**src/rtl/traffic_lamp_driver.sv**
```systemverilog
`timescale 1ns/1ps
`default_nettype none
// ============================================================================
//  Module      : traffic_lamp_driver
//  Description : Decodes the upstream traffic phase into registered NS/EW
//                lamp drives, checks the phase sequence for legality (sticky
//                fault with flashing yellows), and runs a pedestrian walk
//                sequencer that grants a walk window at each NS-green entry.
//  Revision    : 1.0 - initial release
// ============================================================================
module traffic_lamp_driver #(
    parameter int BLINK_DIV   = 4,
    parameter int WALK_CYCLES = 5
) (
    input  logic       clk,
    input  logic       reset,
    input  logic [1:0] traffic_state,
    input  logic       ped_req,
    output logic [2:0] ns_lamp,
    output logic [2:0] ew_lamp,
    output logic       walk,
    output logic [2:0] walk_count,
    output logic       fault
);

    // Walk sequencer states
    localparam logic [1:0] c_idle = 2'b00;
    localparam logic [1:0] c_wait = 2'b01;
    localparam logic [1:0] c_walk = 2'b10;

    localparam logic [2:0] c_walk_init  = 3'(WALK_CYCLES - 1);
    localparam int         c_bw         = (BLINK_DIV > 1) ? $clog2(BLINK_DIV) : 1;
    localparam logic [c_bw-1:0] c_blink_last = c_bw'(BLINK_DIV - 1);

    // Lamp encodings {red,yellow,green}
    localparam logic [2:0] c_red    = 3'b100;
    localparam logic [2:0] c_yellow = 3'b010;
    localparam logic [2:0] c_green  = 3'b001;

    logic [1:0]      r_prev_state;
    logic            r_primed;
    logic            r_fault;
    logic            r_blink;
    logic [c_bw-1:0] r_blink_cnt;
    logic            r_ped_prev;
    logic            r_ped_pending;
    logic [1:0]      r_walk_state;
    logic [2:0]      r_walk_count;
    logic            r_walk;

    logic [1:0]      w_state_next;
    logic [2:0]      w_count_next;
    logic            w_walk_next;

    logic [1:0]      w_seq_next;
    logic            w_illegal;
    logic            w_ns_entry;
    logic            w_ped_rise;
    logic            w_kill;

    // Only "stay" or "advance by one (mod 4)" is a legal phase change.
    assign w_seq_next = r_prev_state + 2'd1;
    assign w_illegal  = !r_fault && r_primed &&
                        (traffic_state != r_prev_state) &&
                        (traffic_state != w_seq_next);
    assign w_ns_entry = !r_fault && r_primed && !w_illegal &&
                        (r_prev_state != 2'b00) && (traffic_state == 2'b00);
    assign w_ped_rise = ped_req && !r_ped_prev;
    // Fault (new or standing) shuts the walk machinery down at once.
    assign w_kill     = r_fault || w_illegal;

    // Track the last accepted phase and latch the sticky fault flag.
    always_ff @(posedge clk) begin
        if (!reset) begin
            r_prev_state <= 2'b00;
            r_primed     <= 1'b0;
            r_fault      <= 1'b0;
        end else if (!r_fault) begin
            if (w_illegal) begin
                r_fault <= 1'b1;
            end else begin
                r_prev_state <= traffic_state;
                r_primed     <= 1'b1;
            end
        end
    end

    // Drive the lamps: phase decode normally, flashing yellows when faulted.
    always_ff @(posedge clk) begin
        if (!reset) begin
            ns_lamp     <= c_red;
            ew_lamp     <= c_red;
            r_blink     <= 1'b0;
            r_blink_cnt <= '0;
        end else if (w_illegal) begin
            // Flash starts in the "on" half at the faulting edge.
            ns_lamp     <= c_yellow;
            ew_lamp     <= c_yellow;
            r_blink     <= 1'b1;
            r_blink_cnt <= '0;
        end else if (r_fault) begin
            if (r_blink_cnt == c_blink_last) begin
                r_blink     <= ~r_blink;
                r_blink_cnt <= '0;
                ns_lamp     <= {1'b0, ~r_blink, 1'b0};
                ew_lamp     <= {1'b0, ~r_blink, 1'b0};
            end else begin
                r_blink_cnt <= r_blink_cnt + 1'b1;
            end
        end else begin
            case (traffic_state)
                2'b00:   begin ns_lamp <= c_green;  ew_lamp <= c_red;    end
                2'b01:   begin ns_lamp <= c_yellow; ew_lamp <= c_red;    end
                2'b10:   begin ns_lamp <= c_red;    ew_lamp <= c_green;  end
                default: begin ns_lamp <= c_red;    ew_lamp <= c_yellow; end
            endcase
        end
    end

    // Edge-detect the button and hold one merged pending request.
    always_ff @(posedge clk) begin
        if (!reset) begin
            r_ped_prev    <= 1'b0;
            r_ped_pending <= 1'b0;
        end else begin
            r_ped_prev <= ped_req;
            if (w_kill) begin
                r_ped_pending <= 1'b0;
            end else if ((r_walk_state == c_wait) && w_ns_entry) begin
                r_ped_pending <= 1'b0;
            end else if (w_ped_rise) begin
                r_ped_pending <= 1'b1;
            end
        end
    end

    // Walk sequencer state register (outputs registered alongside).
    always_ff @(posedge clk) begin
        if (!reset) begin
            r_walk_state <= c_idle;
            r_walk_count <= 3'd0;
            r_walk       <= 1'b0;
        end else begin
            r_walk_state <= w_state_next;
            r_walk_count <= w_count_next;
            r_walk       <= w_walk_next;
        end
    end

    // Walk sequencer next-state and countdown.
    always_comb begin
        w_state_next = r_walk_state;
        w_count_next = r_walk_count;
        case (r_walk_state)
            c_idle: begin
                if (r_ped_pending) w_state_next = c_wait;
            end
            c_wait: begin
                if (w_ns_entry) begin
                    w_state_next = c_walk;
                    w_count_next = c_walk_init;
                end
            end
            c_walk: begin
                // Leaving NS green cuts the walk short.
                if ((traffic_state != 2'b00) || (r_walk_count == 3'd0)) begin
                    w_state_next = c_idle;
                    w_count_next = 3'd0;
                end else begin
                    w_count_next = r_walk_count - 3'd1;
                end
            end
            default: begin
                w_state_next = c_idle;
                w_count_next = 3'd0;
            end
        endcase
        if (w_kill) begin
            w_state_next = c_idle;
            w_count_next = 3'd0;
        end
    end

    // Walk indication follows the upcoming sequencer state.
    always_comb begin
        w_walk_next = (w_state_next == c_walk);
    end

    assign walk       = r_walk;
    assign walk_count = r_walk_count;
    assign fault      = r_fault;

endmodule
`default_nettype wire

```
**config.mk**
```make
export PLATFORM = asap7
export DESIGN_NAME = traffic_lamp_driver
export DESIGN_NICKNAME = d
export VERILOG_FILES = /design/src/rtl/traffic_lamp_driver.sv
export SDC_FILE = /design/constraint.sdc
export NUM_CORES = 1
export LEC_CHECK = 0
export ABC_AREA = 1
export BUFFER_PORTS_ARGS = -buffer_cell BUFx2_ASAP7_75t_R
export CAP_MARGIN = 25
export CORE_ASPECT_RATIO = 0.6
export CORE_MARGIN = 0.5
export CORE_UTILIZATION = 50
export CORNER = BC
export DETAILED_ROUTE_END_ITERATION = 16
export GPL_ROUTABILITY_DRIVEN = 0
export HOLD_SLACK_MARGIN = 6.0
export PLACE_DENSITY = 0.7
export SETUP_SLACK_MARGIN = 50.0
export SLEW_MARGIN = 20
export SYNTH_ARGS = -nofsm -noshare
export SYNTH_HDL_FRONTEND = slang
export SYNTH_SLANG_ARGS = --single-unit
```
**constraint.sdc**
```tcl
# times in ps, capacitances in fF
create_clock -name clk -period 180 [get_ports clk]
set_clock_uncertainty 5 [all_clocks]
set_input_delay 27 -clock clk [delete_from_list [all_inputs] [get_ports clk]]
set_output_delay 27 -clock clk [all_outputs]
set_load 5 [all_outputs]
```
# == Word level (Yosys, flattened, before mapping) ==
# Cells that the tools add are included.
# totals
reg_bits,21
input_bits,5
out_inout_bits,11
wordCells,81
# op_classes
add_sub_neg,3
eq_ne,11
muxes,21
n_bitwise,5
reduce_logical,27
# op_table
op,count
$mux W3,7
$pmux W3 S2,2
$mux W2,5
$pmux W3 S3,1
$eq A2 B2 Y1 const B,4
$logic_and A1 B1 Y1,8
$reduce_bool A2 Y1,4
$pmux W2 S3,1
$reduce_and A2 Y1,3
$reduce_or A2 Y1,3
$mux W1,5
$not A1 Y1,5
$add A2 B1 Y2 const B,2
$eq A2 B1 Y1 const B,2
$logic_not A2 Y1,2
$ne A2 B2 Y1,2
$logic_not A1 Y1,3
$logic_not A3 Y1,1
$ne A3 B1 Y1 const B,1
$reduce_or A3 Y1,1
$sub A3 B1 Y3 const B,1
$logic_or A1 B1 Y1,2
$ne A2 B1 Y1 const B,1
$ne A2 B2 Y1 const B,1

# == Depth between registers and ports, before layout ==
# depth
depth_word,12
depth_mapped,8
ltp_nobuf,7

# == Worst setup path before layout ==
# OpenSTA, ideal clock, no wires.
# synth_timing
path_kind,reg2reg
start,reg r_prev_state[1]
end,reg r_ped_pending
setup_ps,11.0
arrival_ps,144.7
required_time_ps,164.0
slack_ps,19.3
path_stages_with_launch,7
n_path_buf,0
synth_period_minus_slack_ps,160.7
cell_sequence,DFFHQNx1 > XOR2x1 > XNOR2x1 > NOR2x2 > NOR2x2 > NAND2x2 > NOR2x2
# synth_via
elab_chain_len,9
word_cells_on_any_way,13
cone_classes,add/sub: 1; eq/ne: 2; reduce/logical: 10
# synth_rtl
item,line,text
from (decl),40,logic [1:0] r_prev_state;
from (signal assigned),82,r_prev_state <= traffic_state;
$add A2 B1 Y2 or $ne A2 B2 Y1 (tied branches),"62, 64",
$ne A2 B2 Y1 or $logic_and A1 B1 Y1 (tied branches),"65, 63",
$logic_and A1 B1 Y1,64,(traffic_state != r_prev_state) &&
$logic_not A1 Y1,66,assign w_ns_entry = !r_fault && r_primed && !w_illegal &&
$logic_and A1 B1 Y1 (2 in a row),66,
$logic_and A1 B1 Y1,67,(r_prev_state != 2'b00) && (traffic_state == 2'b00);
$logic_and A1 B1 Y1,129,end else if ((r_walk_state == c_wait) && w_ns_entry) begin
$reduce_or A3 Y1 (no line) *,-,
to (signal assigned),128,r_ped_pending <= 1'b0;
to (signal assigned),130,r_ped_pending <= 1'b0;
to (signal assigned),132,r_ped_pending <= 1'b1;
to (decl),46,logic r_ped_pending;
# Every way passes the cells marked *; elsewhere a longest branch is shown, timed or not.
# A chain may end at the register's enable or synchronous reset.

# == Worst setup path in the final report ==
# layout_timing
start,reg r_prev_state[1]
end,"reg r_walk_count[1], in the netlist walk_count[1]"
# layout_via
elab_chain_len,9
word_cells_on_any_way,14
cone_classes,add/sub: 1; eq/ne: 3; reduce/logical: 10
# layout_rtl
item,line,text
$add A2 B1 Y2 or $ne A2 B2 Y1 (tied branches),"62, 64",
$ne A2 B2 Y1 or $logic_and A1 B1 Y1 (tied branches),"65, 63",
$logic_and A1 B1 Y1,64,
$logic_not A1 Y1,66,
$logic_and A1 B1 Y1 (2 in a row),66,
$logic_and A1 B1 Y1,67,
$ne A2 B2 Y1 (no line),-,
$reduce_and A2 Y1 (no line),-,
to (signal assigned),145,r_walk_count <= w_count_next;
to (decl),48,logic [2:0] r_walk_count;
# Parallel ways exist; a longest one is shown, timed or not.

==> results by group <==
Status
  • Run status: finished clean

STA
  • Setup_tns: 0 ps
  • Setup slack after layout: approximately 17 ps
  • Worst-Margin Slew: roughly 34 ps
  • Final Hold Vio Count: 0
  • Slew Viols, Final: 0
  • Slew HR: around 89%
  • Final Cycle Share: around nine tenths
  • Max Clk Rate: between 6 and 7 GHz
  • RSZ-0062 raised after global routing: true
  • Period minus WS final: 163 ps
  • Setup violators final: 0

Floorplan
  • Core area: approximately 29 sq um
  • Die ar.: about 44 sq um
  • Starting density of the core: between 50% and 60%
  • Die X: ~8.2 microns
  • Die Ht: ~5.3 microns
  • Rows: 15
  • # IOs: 16

Synthesis
  • Netlist area before placement: between 15 and 20 sq um
  • Distinct cells, synth: 27
  • Post-synthesis register bit count: 20
  • Largest area contributor in the netlist: DFFHQNx1
  • Syn avg cell area: about 0.13 sq um
  • Post-synthesis sequential area ratio: a little under two fifths
  • Area share of the largest cell type after synthesis: 37.0%
  • Yosys warnings: 1
  • Post-Syn Nets: around 130
  • Synth Instances: between 100 and 150
  • Main area contributors after synthesis: DFFHQNx1 37%, NAND2x1 7.2%, AOI21x1 6.7%, INVx1 6.4%, OAI21x1 5.2%

Detailed routing
  • DR vias: between 1000 and 1500
  • Wire per inst: ~1.4 microns
  • Top Metal Used: M5
  • M4 WL post-DR: roughly 24 microns
  • Drt initial violations: 10
  • ANT nets after route: 0
  • Routed WL: about 280 microns
  • DR pass1 iterations: 2
  • Routed M2 length: 130 microns
  • Vias per cell: ~5.7
  • Detailed-route DRC error count: 0
  • M3 Routed Length: 117 microns

Finish
  • Design area: about 21 sq um
  • Finished Layout Cells: between 150 and 200
  • Filler cells: between 100 and 150
  • Commonest non-fill, non-tap cell in the layout: BUFx3
  • Area growth syn-to-layout: 33.0%
  • Diode count: 0
  • Most frequent cells in the layout: 31 x BUFx3, 23 x INVx1, 19 x DFFHQNx1, 12 x NAND2x1, 9 x AOI21x1
  • Layout net count: between 150 and 200
  • Layout cell share with drive strength beyond 1: between 40% and 50%

Global routing
  • Total global-route track usage: under 10%
  • Number of global-route vias before repair: between 1000 and 1500
  • GRT Residual Overflow: 0
  • Pin count of the biggest net entering global routing: 11
  • First-pass GRT wire length: between 400 and 500 microns

Clocking
  • Worst skew pair latency: 35 ps
  • Clock-pin slew on the worst setup and hold paths: ~25 ps
  • CTS tree: done
  • CTS Buf Count: 3
  • CTS sink count: 20
  • Root buf cell: BUFx2
  • Clock buffer depth: 2
  • H-tree depth: 1

Placed design
  • Post-placement setup slack: 9.06 ps
  • PortBufs: 15
  • Detail Placement HPWL: between 200 and 250 microns
  • Placed instance area: approximately 18 sq um
  • Placed Instances: 170

Critical path
  • Crit Path Max Fanout: 5
  • Crit path DAT: between 150 and 200 ps
  • Critical Path RT: ~200 ps
  • CP startpoint kind: register
  • Critical path type: reg -> reg
  • Crit end category: register

Power
  • Peak VDD IR: about 0.0042 V
  • P_leak: about 15 nW
  • Overall power: 0.483 mW
  • Pwr/cell area: 23000 mW/mm^2

Worst hold path
  • Worst Hold Class: in -> reg

Flow run
  • Max Cap Viol: 0
## Yosys cell counts
library cell	instances
INVx1	23
DFFHQNx1	20
NAND2x1	13
AOI21x1	9
AO21x1	7
OAI21x1	7
AND2x2	6
NOR2x1	5
AND3x1	4
NOR2x2	4
INVx2	3
NAND2x2	3
NAND3x1	3
OA21x2	3
XOR2x2	2
AO22x1	1
AO32x1	1
AOI211x1	1
AOI221x1	1
BUFx3	1
BUFx6f	1
INVx8	1
OR2x2	1
OR3x1	1
XNOR2x1	1
XNOR2x2	1
XOR2x1	1
## final timing paths
check                                 to  cells after the start                          from  slack [ps]
max           walk_count[1]$_SDFFE_PP0P_                      6  r_prev_state[1]$_SDFFE_PN0P_          17
min          r_blink_cnt[0]$_SDFFE_PP0P_                      2                         reset           8
max reg2reg   walk_count[1]$_SDFFE_PP0P_                      6  r_prev_state[1]$_SDFFE_PN0P_          17
min reg2reg        r_primed$_SDFFE_PN0P_                      1         r_primed$_SDFFE_PN0P_          37
## area by class of cell
cell class | instances | area (sq um) | share of cell area, %
repair buffers | 43 | 4.10 | 19.5
well taps | 30 | 0.875 | 4.17
multi-input cells | 75 | 8.60 | 41.0
inverters | 27 | 1.33 | 6.33
clock buffers | 3 | 0.219 | 1.04
flip-flops and latches | 20 | 5.85 | 27.9
## through the flow
stage | hold WS [ps] | util [%]
final | 8.08 | 72.1
after global routing | 7.03 | 72.1
after CTS | 6.75 | 70.1
after detailed placement | 36.4 | 61.1
after floorplan | 24.2 | -
after global placement | 36.4 | 61.1
## routing by layer
| metal | GRT usage [%] | vias to the layer above |
|---|---|---|
| M7 | 0 | - |
| M6 | 0 | 0 |
| M5 | 2.30 | 0 |
| M4 | 3.23 | 15 |
| M3 | 14.2 | 57 |
| M2 | 22.0 | 595 |
| M1 | - | 471 |
## kinds of logic after synthesis
kind of cell           Yosys count  synth area share [%]
AO/OA/AOI/OAI                   30                  21.6
XOR/XNOR                         5                  5.27
buffers and inverters           29                  9.90
flip-flops                      20                  37.0
AND/OR/NAND/NOR                 40                  26.2
## state kept, by name, indices dropped and copies added, names as in the netlist, 2 cells and up
register and flops:
r_prev_state 2, r_walk_state 2, ns_lamp 3, r_blink_cnt 2, ew_lamp 3, walk_count 3
## worst max-delay path, cell delays in order, from the launching register on
cell      delay (ps)
DFFHQNx1          46
XOR2x1            23
XNOR2x1           22
NOR2x2            15
NOR2x2            12
NAND2x2           14
AOI21x1           13
## report_power, final
group | switching [mW] | internal, mW
clock | 0.0502 | 0.0229
combinational | 0.109 | 0.0958
sequential | 0.0118 | 0.193
## repair_timing
item	4_1_cts	5_1_grt
hold buffers	1	0
setup endpoints to repair	29	29
resized for setup	20	2
pin swaps	6	0
setup buffers	19	5
hold endpoints to repair	1	0
Note: power is estimated with default switching activity, not from simulation.
